`config.mk`:
```
export PLATFORM = ihp-sg13g2
export DESIGN_NAME = bcd_conv_sched
export DESIGN_NICKNAME = d
export VERILOG_FILES = /design/src/rtl/bcd_conv_sched.sv
export SDC_FILE = /design/constraint.sdc
export NUM_CORES = 1
export LEC_CHECK = 0
export ABC_AREA = 1
export BUFFER_PORTS_ARGS = -buffer_cell sg13g2_buf_2
export CAP_MARGIN = 25
export CORE_ASPECT_RATIO = 1.4
export CORE_MARGIN = 24
export CORE_UTILIZATION = 50
export DETAILED_ROUTE_END_ITERATION = 12
export PLACE_DENSITY = 0.8
export REMOVE_ABC_BUFFERS = 1
export SYNTH_ARGS = -nofsm -noshare
export SYNTH_HDL_FRONTEND = slang
export SYNTH_SLANG_ARGS = --single-unit
```
`constraint.sdc`:
```
create_clock -name clk -period 1.4 [get_ports clk]
set_input_delay 0.28 -clock clk [delete_from_list [all_inputs] [get_ports clk]]
set_output_delay 0.28 -clock clk [all_outputs]
set_load 0.1 [all_outputs]
```
`src/rtl/bcd_conv_sched.sv`:
```
// Round-robin scheduler sharing one serial BIN12-to-DEC4 converter between N_CH requesters.
// The converter has no done flag, so each result is captured after a fixed worst-case window.
module bcd_conv_sched #(
    parameter int unsigned N_CH     = 4,
    parameter int unsigned CHW      = 2,
    parameter int unsigned WAIT_CYC = 80
) (
    input  logic              clk,
    input  logic              rst_n,
    input  logic [N_CH-1:0]   req,
    input  logic [12*N_CH-1:0] bin_in,
    output logic [N_CH-1:0]   ack,
    output logic [11:0]       conv_bin,
    output logic              conv_st,
    input  logic [15:0]       conv_dec,
    output logic              res_valid,
    output logic [CHW-1:0]    res_ch,
    output logic [15:0]       res_dec,
    output logic              busy
);

    localparam int unsigned CNTW = $clog2(WAIT_CYC + 1);

    typedef enum logic [1:0] {
        StIdle,
        StStart,
        StWait,
        StCapture
    } state_e;

    state_e          state_q, state_d;
    logic [CHW-1:0]  rr_q, rr_d;
    logic [CHW-1:0]  cur_ch_q, cur_ch_d;
    logic [CNTW-1:0] cnt_q, cnt_d;
    logic [11:0]     conv_bin_q, conv_bin_d;
    logic [N_CH-1:0] ack_q, ack_d;
    logic            conv_st_q, conv_st_d;
    logic            res_valid_q, res_valid_d;
    logic [CHW-1:0]  res_ch_q, res_ch_d;
    logic [15:0]     res_dec_q, res_dec_d;

    logic            hi_any, lo_any;
    logic [CHW-1:0]  hi_ch, lo_ch, win_ch;
    logic [11:0]     hi_bin, lo_bin, win_bin;

    // Lowest requester at or above rr wins; otherwise wrap to the lowest requester overall.
    always_comb begin
        hi_any = 1'b0;
        lo_any = 1'b0;
        hi_ch  = '0;
        lo_ch  = '0;
        hi_bin = '0;
        lo_bin = '0;
        for (int c = N_CH - 1; c >= 0; c--) begin
            if (req[c]) begin
                lo_any = 1'b1;
                lo_ch  = CHW'(c);
                lo_bin = bin_in[12*c +: 12];
                if (CHW'(c) >= rr_q) begin
                    hi_any = 1'b1;
                    hi_ch  = CHW'(c);
                    hi_bin = bin_in[12*c +: 12];
                end
            end
        end
        win_ch  = hi_any ? hi_ch : lo_ch;
        win_bin = hi_any ? hi_bin : lo_bin;
    end

    always_comb begin
        state_d     = state_q;
        rr_d        = rr_q;
        cur_ch_d    = cur_ch_q;
        cnt_d       = cnt_q;
        conv_bin_d  = conv_bin_q;
        res_ch_d    = res_ch_q;
        res_dec_d   = res_dec_q;
        ack_d       = '0;
        conv_st_d   = 1'b0;
        res_valid_d = 1'b0;
        unique case (state_q)
            StIdle: begin
                if (lo_any) begin
                    conv_bin_d = win_bin;
                    cur_ch_d   = win_ch;
                    ack_d      = {{(N_CH-1){1'b0}}, 1'b1} << win_ch;
                    state_d    = StStart;
                end
            end
            StStart: begin
                conv_st_d = 1'b1;
                cnt_d     = CNTW'(WAIT_CYC - 1);
                state_d   = StWait;
            end
            StWait: begin
                if (cnt_q == '0) begin
                    state_d = StCapture;
                end else begin
                    cnt_d = cnt_q - 1'b1;
                end
            end
            StCapture: begin
                res_dec_d   = conv_dec;
                res_ch_d    = cur_ch_q;
                res_valid_d = 1'b1;
                rr_d        = (cur_ch_q == CHW'(N_CH - 1)) ? '0 : cur_ch_q + 1'b1;
                state_d     = StIdle;
            end
            default: state_d = StIdle;
        endcase
    end

    always_ff @(posedge clk) begin
        if (!rst_n) begin
            state_q     <= StIdle;
            rr_q        <= '0;
            cur_ch_q    <= '0;
            cnt_q       <= '0;
            conv_bin_q  <= '0;
            ack_q       <= '0;
            conv_st_q   <= 1'b0;
            res_valid_q <= 1'b0;
            res_ch_q    <= '0;
            res_dec_q   <= '0;
        end else begin
            state_q     <= state_d;
            rr_q        <= rr_d;
            cur_ch_q    <= cur_ch_d;
            cnt_q       <= cnt_d;
            conv_bin_q  <= conv_bin_d;
            ack_q       <= ack_d;
            conv_st_q   <= conv_st_d;
            res_valid_q <= res_valid_d;
            res_ch_q    <= res_ch_d;
            res_dec_q   <= res_dec_d;
        end
    end

    assign ack       = ack_q;
    assign conv_bin  = conv_bin_q;
    assign conv_st   = conv_st_q;
    assign res_valid = res_valid_q;
    assign res_ch    = res_ch_q;
    assign res_dec   = res_dec_q;
    assign busy      = (state_q != StIdle);

endmodule

```
; Word-level counts from Yosys, hierarchy flattened
; Index checks and enable logic that the tools add are counted.
[word_totals]
register_bits = 49
in_bits = 70
out_inout_bits = 37
elab_cells = 71
[classes]
add_sub_neg = 2
magnitude_cmp = 3
n_eq_ne = 7
shifts = 1
mux = 40
reduce_logical = 8
[op_table]
columns = operator, count
row1 = $mux W12, 11
row2 = $mux W2, 14
row3 = $pmux W7 S2, 1
row4 = $mux W1, 12
row5 = $pmux W2 S4, 1
row6 = $logic_not A7 Y1, 1
row7 = $mux W7, 1
row8 = $sub A7 B1 Y7 const B, 1
row9 = $eq A2 B2 Y1 const B, 3
row10 = $ne A2 B2 Y1 const B, 3
row11 = $reduce_and A2 Y1, 3
row12 = $ge A1 B2 Y1 const A, 2
row13 = $reduce_bool A2 Y1, 2
row14 = $shl A1 B2 Y4 const A, 1
row15 = $reduce_and A3 Y1, 1
row16 = $add A2 B1 Y2 const B, 1
row17 = $eq A2 B1 Y1 const B, 1
row18 = $ge A2 B2 Y1 const A, 1
row19 = $logic_not A2 Y1, 1

; Depth between registers and ports, before layout
; Gate-level depths: netlist of the first run.
[depth]
ltp_word = 9
mapped_depth = 10
mapped_depth_nobuf = 10

; Least setup slack after synthesis of the first run
; OpenSTA, ideal clock, no wires.
[synth_path]
path_type = flip-flop to flip-flop
start = register state_q[1]
end = register conv_bin_q[8], in the netlist conv_bin[8]
arrival_ns = 1.130
required_time_ns = 1.276
path_slack_ns = 0.146
path_stages_with_launch = 8
path_buffers = 1
path_cell_list = dfrbpq_1 > nor2_1 > inv_1 > a21oi_1 > buf_2 > nand3_1 > nor2_1 > a21oi_1
[synth_via]
elab_chain_cells = 2
[synth_lines]
columns = element, line
row1 = from (decl), 31  ; state_e state_q, state_d;
row2 = from (signal assigned), 115  ; state_q <= StIdle;
row3 = from (signal assigned), 126  ; state_q <= state_d;
row4 = $logic_not A2 Y1, 81  ; unique case (state_q)
row5 = $reduce_and A2 Y1 (no line), n/a
row6 = to (signal assigned), 130  ; conv_bin_q <= conv_bin_d;
row7 = to (decl), 35  ; logic [11:0] conv_bin_q, conv_bin_d;
; No other way between the ends.
; A chain may end at the register's enable or synchronous reset.

; Worst setup path after layout of the first run
[layout_path]
start = register cnt_q[0]
end = register cnt_q[1]
[layout_via]
elab_chain_cells = 3
word_cells_on_any_way = 6
classes_between = add/sub: 1 / eq/ne: 1 / mux: 2 / reduce/logical: 2
[layout_lines]
columns = element, line
row1 = from (decl), 34  ; logic [CNTW-1:0] cnt_q, cnt_d;
row2 = from (signal assigned), 129  ; cnt_q <= cnt_d;
row3 = $sub A7 B1 Y7 / $logic_not A7 Y1 (equally long branches), "99, 96"
row4 = $mux W7 / $ne A2 B2 Y1 (equally long branches), n/a
row5 = $pmux W7 S2 / $reduce_and A2 Y1 (equally long branches), n/a
; Parallel ways exist; a longest one is shown, timed or not. The select of a mux whose other input is x is not followed.

==> results.py, run 1 <==
metrics = {
    "sta": {
        "hold_viol": 0,
        "timing.final.crit_share_pct": 84.0,
        "fmax_mhz": 850,
        "drv_slew": 0,
        "rsz0062_at_grt": "no",
        "worst_clock_skew_ns": 0.00461,
        "final-setup-viol-count": 0,
        "fin_crit_ns": 1.18,
        "drv_fanout": 0,
        "tightest_slew_ns": 0.397,
        "fin_ws_ns": 0.224,
        "relSlewSlack_pct": 84.2,
    },
    "finish": {
        "final_common_cell": "buf_2",
        "layout-area-overhead-vs-synth_pct": 30.3,
        "antenna_cells": 0,
        "nets": 666,
        "fillCellCount": 562,
        "multiInputGateArea_um2": 2530,
        "drive_gt1_share_pct": 22.8,
        "fin_cells": 601,
        "register_area_um2": 2400,
        "final_cell_mix": "114 x buf_2, 69 x nand2_1, 58 x inv_1, 54 x a21oi_1",
    },
    "grt": {
        "antenna_found_initial": 0,
        "grt_max_degree": 9,
        "grt_pass1_wl_um": 21800,
        "metal3_usage_pct": 12.3,
        "grt_use_metal4_pct": 0.338,
        "grt_pass1_vias": 3268,
        "overflow": 0,
        "top_usage_layer": "Metal2",
        "use_metal2_pct": 22.3,
        "track_usage_pct": 8.46,
    },
    "place": {
        "hpwl_um": 11900,
        "port_buffers": 106,
        "dp_slack_ns": 0.0418,
        "gp_congestion": 0.548,
        "dp.cells": 585,
    },
    "yosys": {
        "syn-instance-count": 413,
        "seq_area_frac_synth_pct": 44.6,
        "ys_ff_latch": 49,
        "yosys-top-cells-area": "dfrbpq_1 45%, nand2_1 9.3%, a21oi_1 9.1%, o21ai_1 8.3%, nand3_1 6.6%",
        "synth_cell_types": 25,
        "yosys.area.top_type_share_pct": 44.6,
        "synth_area_um2": 5380,
        "synth_warnings": 1,
        "synth_top_cell_by_area": "dfrbpq_1",
        "syn_area_per_cell_um2": 13.0,
    },
    "cts": {
        "cts_buffers": 9,
        "clockRootBuffer": "buf_4",
        "cts_tree": "built",
        "cts_setup_buffers": 0,
        "clock_latency_ns": 0.23,
        "cts_sinks": 49,
        "ctsHoldBuffers": 0,
        "cts_resized": 0,
        "cts_max_path_buffers": 2,
        "cts_max_level": 3,
        "clk_pin_slew_worst_paths_ns": 0.05,
    },
    "routing": {
        "vias": 3281,
        "drt_iter0_drc": 230,
        "ant_nets": 0,
        "routed_wl_um": 14100,
        "wire_per_inst_um": 23.4,
        "firstDrtPassIters": 4,
        "viasPerCell": 5.46,
        "drc_errors": 0,
    },
    "floorplan": {
        "dieWidth_um": 136,
        "die-area_um2": 23200,
        "rows": 31,
        "design.core.area_um2": 10200,
        "die_y_um": 171,
        "start_util_pct": 52.6,
        "taps": 0,
        "io_pins": 107,
    },
    "critical_path": {
        "path_class": "flop to flop",
        "endpoint_kind": "flop",
        "required_ns": 1.51,
        "crit_arrival_ns": 1.29,
        "startpoint_type": "flop",
        "path_max_fanout": 6,
        "r2r_cells": 8,
    },
    "power_and_ir_drop": {
        "power_density_nw_per_um2": 529,
        "p_leak_nw": 231,
        "vdd_drop_max_mv": 3.56,
    },
    "flow_run": {
        "maxCapViolCount": 0,
    },
    "min_path": {
        "min_path_cells": 3,
        "hold_path_class": "input pin to flop",
    },
    "status": {
        "outcome": "finished clean",
    },
}
==> worst paths after layout <==
| kind | end | slack [ns] | startpoint |
|---|---|---|---|
| setup reg to reg | cnt_q[1]$_SDFFE_PN0P_ | 0.22 | cnt_q[0]$_SDFFE_PN0P_ |
| setup / recovery | cnt_q[1]$_SDFFE_PN0P_ | 0.22 | cnt_q[0]$_SDFFE_PN0P_ |
| hold / removal | res_dec[9]$_SDFFE_PN0P_ | 0.21 | conv_dec[9] |
| hold reg to reg | res_dec[5]$_SDFFE_PN0P_ | 0.31 | res_dec[5]$_SDFFE_PN0P_ |
==> routing by layer <==
metal	vias to the layer above	routed length (um)
Metal3	126	5970
Metal5	-	0
Metal1	1731	-
Metal4	0	716
Metal2	1424	7400
==> where the power goes <==
part	internal (mW)	switching [mW]
clock	0.252	0.318
combinational	0.272	0.727
sequential	2.08	0.0586
==> through the flow <==
stage                     TNS [ns]  power, mW  hold slack (ns)  util [%]  instance area [um2]
final                            0       3.71            0.209      68.5                 7010
after global placement           0       3.14            0.286      66.9                 6840
after CTS                        0       3.73            0.194      68.5                 7010
after global routing             0       3.88            0.194      68.5                 7010
after floorplan              -3.78       2.84            0.287         -                 5600
after detailed placement         0       3.16            0.291      66.9                 6840
==> critical path, cell delays in order (launching register included) <==
cell and delay, ns:
dfrbpq_1 0.22, nor2_2 0.08, nand3_1 0.15, nor2b_1 0.12
nand3_1 0.16, nand2_2 0.10, nand2_1 0.10, nand2_1 0.06
a21oi_1 0.06
==> cell families (layout without fill, tap and decap cells) <==
family                 after synthesis  after routing  share of synthesized area (%)
AO/OA/AOI/OAI                      118            118                           20.6
other                                1             49                          0.135
AND/OR/NAND/NOR                    171            171                           26.1
XOR/XNOR                             1              1                          0.270
buffers and inverters               73            213                           8.29
flip-flops                          49             49                           44.6
==> synthesized netlist by cell type (all sizes together) <==
cell type / count
nand2: 72
inv: 56
a21oi: 55
dfrbpq: 49
o21ai: 49
nand3: 39
nor2: 30
buf: 17
a22oi: 12
nand2b: 9
nor3: 6
or2: 6
nor2b: 5
a221oi: 2
nand3b: 2
and2: 1
nand4: 1
tiehi: 1
xor2: 1
==> sequential cells by signal, summed over array words and instances, names as in the netlist <==
name,count
conv_st,1
conv_bin,12
rr_q,2
res_valid,1
cnt_q,7
cur_ch_q,2
res_dec,16
res_ch,2
ack,4
state_q,2
==> area by class of cell <==
class | instances | area share (%)
Inverter | 56 | 4.48
Clock inverter | 7 | 0.543
Multi-Input combinational cell | 290 | 36.0
Tie cell | 49 | 5.07
Timing Repair Buffer | 141 | 17.8
Clock buffer | 9 | 1.86
Sequential cell | 49 | 34.2
No activity file was read; power rests on OpenSTA's default activity.
==> inputs of run 2 (changes only) <==
--- a/config.mk
+++ b/config.mk
@@ -10,9 +10,9 @@
 export CAP_MARGIN = 25
 export CORE_ASPECT_RATIO = 1.4
 export CORE_MARGIN = 24
-export CORE_UTILIZATION = 50
+export CORE_UTILIZATION = 47
 export DETAILED_ROUTE_END_ITERATION = 12
-export PLACE_DENSITY = 0.8
+export PLACE_DENSITY = 0.79
 export REMOVE_ABC_BUFFERS = 1
 export SYNTH_ARGS = -nofsm -noshare
 export SYNTH_HDL_FRONTEND = slang
==> constraint.sdc (replaced) <==
create_clock -name clk -period 1 [get_ports clk]
set_input_delay 0.2 -clock clk [delete_from_list [all_inputs] [get_ports clk]]
set_output_delay 0.2 -clock clk [all_outputs]
set_load 0.1 [all_outputs]
==> results.py, run 2 (same netlist as run 1, synthesis figures left out) <==
metrics = {
    "status": {
        "outcome": "finished, violations left",
        "violations": "setup timing",
    },
    "floorplan": {
        "design.core.area_um2": 10900,
        "dieWidth_um": 138,
        "die-area_um2": 24200,
        "start_util_pct": 49.3,
        "io_pins": 107,
        "rows": 32,
        "taps": 0,
        "die_y_um": 175,
    },
    "finish": {
        "nets": 719,
        "final_common_cell": "buf_2",
        "final_cell_mix": "120 x buf_2, 62 x nand2_1, 55 x inv_1, 55 x buf_1",
        "antenna_cells": 0,
        "fin_util_pct": 71.5,
        "drive_gt1_share_pct": 29.1,
        "fin_cells": 654,
        "layout-area-overhead-vs-synth_pct": 45.1,
        "largest_reg_flops": 16,
    },
    "critical_path": {
        "worstReg2RegStart": "rr_q[1]$_SDFFE_PN0P_",
        "startpoint_type": "flop",
        "cp_slowest_stage_delay_ns": 0.21,
        "crit_path_top_delay_cell": "dfrbpq_2",
        "crit_end": "conv_bin[7]$_SDFFE_PN0P_",
        "r2r-end": "conv_bin[7]$_SDFFE_PN0P_",
        "cp.buffers_inverters": 2,
        "cp_cell_sequence": "buf_8, nor3_2, nor2_2, nand2_2, buf_2, nor2b_1, a22oi_1, a21oi_1",
        "path_max_fanout": 6,
        "crit_family": "simple AND/OR/NAND/NOR gates",
        "setup.reg_to_reg.worst_slack_ns": -0.04,
        "endpoint_kind": "flop",
        "worst-path-stages": 8,
        "r2r_cells": 8,
        "startpoint": "rr_q[1]$_SDFFE_PN0P_",
        "crit_arrival_ns": 1.15,
        "path_class": "flop to flop",
        "required_ns": 1.11,
    },
    "sta": {
        "rsz0062_at_grt": "yes",
        "tightest_slew_ns": 0.226,
        "worst_clock_skew_ns": 0.00997,
        "fin_ws_ns": -0.0379,
        "fmax_mhz": 964,
        "final-setup-viol-count": 10,
        "drv_fanout": 0,
        "fin_crit_ns": 1.04,
        "drv_slew": 0,
        "timing.final.crit_share_pct": 104,
        "hold_viol": 0,
        "relSlewSlack_pct": 91.0,
    },
    "place": {
        "hpwl_um": 12300,
        "dp.cells": 628,
        "gp_congestion": 0.555,
        "port_buffers": 106,
    },
    "routing": {
        "viasPerCell": 5.39,
        "vias": 3523,
        "drc_errors": 0,
        "routed_wl_um": 15000,
        "firstDrtPassIters": 5,
        "ant_nets": 0,
        "wire_per_inst_um": 22.9,
        "drt_iter0_drc": 222,
    },
    "cts": {
        "clock_latency_ns": 0.24,
        "clk_pin_slew_worst_paths_ns": 0.05,
        "cts_sinks": 49,
        "cts_max_level": 3,
        "ctsHoldBuffers": 0,
        "cts_tree": "built",
        "cts_buffers": 9,
        "clockRootBuffer": "buf_4",
        "cts_max_path_buffers": 2,
    },
    "power_and_ir_drop": {
        "p_int_mw": 3.86,
        "switching_share_pct": 29.8,
        "p_seq_share_pct": 54.4,
        "pwr-share-clk_pct": 14.8,
        "power_density_nw_per_um2": 704,
        "p_switching_mw": 1.64,
        "vdd_drop_max_mv": 5.82,
        "pwr-share-comb_pct": 30.8,
        "p_leak_nw": 248,
    },
    "flow_run": {
        "maxCapViolCount": 0,
    },
    "grt": {
        "track_usage_pct": 8.42,
        "overflow": 0,
        "antenna_found_initial": 0,
        "grt_pass1_wl_um": 22600,
        "grt_max_degree": 9,
        "grt_pass1_vias": 3393,
    },
    "min_path": {
        "hold_path_class": "input pin to flop",
    },
}
[run 2: cell types whose count changed in the layout (fill, tap and decap cells not counted), sizes merged]
cell,delta
buf,+53
[run 2: metrics by stage]
stage / worst slack [ns] / setup TNS, ns / hold slack [ns] / power [mW] / cell area, um2
detailed placement: -0.151 / -1.74 / 0.289 / 4.57 / 7270
global route: -0.142 / -2.29 / 0.0934 / 5.76 / 7810
floorplan: -0.710 / -10.98 / 0.287 / 3.97 / 5600
finish: -0.0379 / -0.177 / 0.123 / 5.49 / 7810
global placement: -0.148 / -1.35 / 0.285 / 4.54 / 7270
CTS: -0.0180 / -0.0468 / 0.109 / 5.44 / 7570
[run 2: power groups by stage]
stage	Clock [mW]	Sequential [mW]	Combinational, mW
floorplan	0	3.46	0.511
CTS	0.845	2.98	1.61
global route	0.942	2.99	1.83
global placement	0	3.01	1.53
finish	0.813	2.99	1.69
detailed placement	0	3.02	1.55
[run 2: how the worst min path moves through the flow]
stage / startpoint / depth (start not counted) / to / slack [ns]
5_1_grt: conv_dec[11] / 3 / res_dec[11]$_SDFFE_PN0P_ / 0.09
3_3_place_gp: res_ch[1]$_SDFFE_PN0P_ / 2 / res_ch[1]$_SDFFE_PN0P_ / 0.29
2_1_floorplan: cnt_q[6]$_SDFFE_PN0P_ / 2 / cnt_q[5]$_SDFFE_PN0P_ / 0.29
6_report: conv_dec[11] / 3 / res_dec[11]$_SDFFE_PN0P_ / 0.12
4_1_cts: conv_dec[11] / 3 / res_dec[11]$_SDFFE_PN0P_ / 0.11
3_5_place_dp: res_dec[15]$_SDFFE_PN0P_ / 2 / res_dec[15]$_SDFFE_PN0P_ / 0.29
[run 2: repair_timing]
action | 4_1_cts | 5_1_grt
setup buffers | 5 | 6
gates resized for setup | 28 | 31
pin swaps | 13 | 30
setup endpoints to repair | 29 | 35
[run 2: metal layers]
layer   GRT usage (%)  routed length, um  up-vias
Metal5              0                 11        -
Metal4          0.453               1110        2
Metal3           11.2               5830      168
Metal2           23.6               8050     1512
Metal1              -                  -     1841
[run 2: tightest hold or removal path: cells and delay by family]
kind	cells	cell delay, ns
and+or+nand+nor	1	0.03
AOI/OAI and AO/OA	1	0.04
buffers and inverters	1	0.06
[run 2: layout make-up]
| cell class | instances | area [um2] |
|---|---|---|
| Sequential cell | 49 | 2410 |
| Fill cell | 522 | 3110 |
| Clock inverter | 7 | 38.1 |
| Multi-Input combinational cell | 290 | 2620 |
| Inverter | 56 | 323 |
| Timing Repair Buffer | 194 | 1930 |
| Clock buffer | 9 | 131 |
| Tie cell | 49 | 356 |
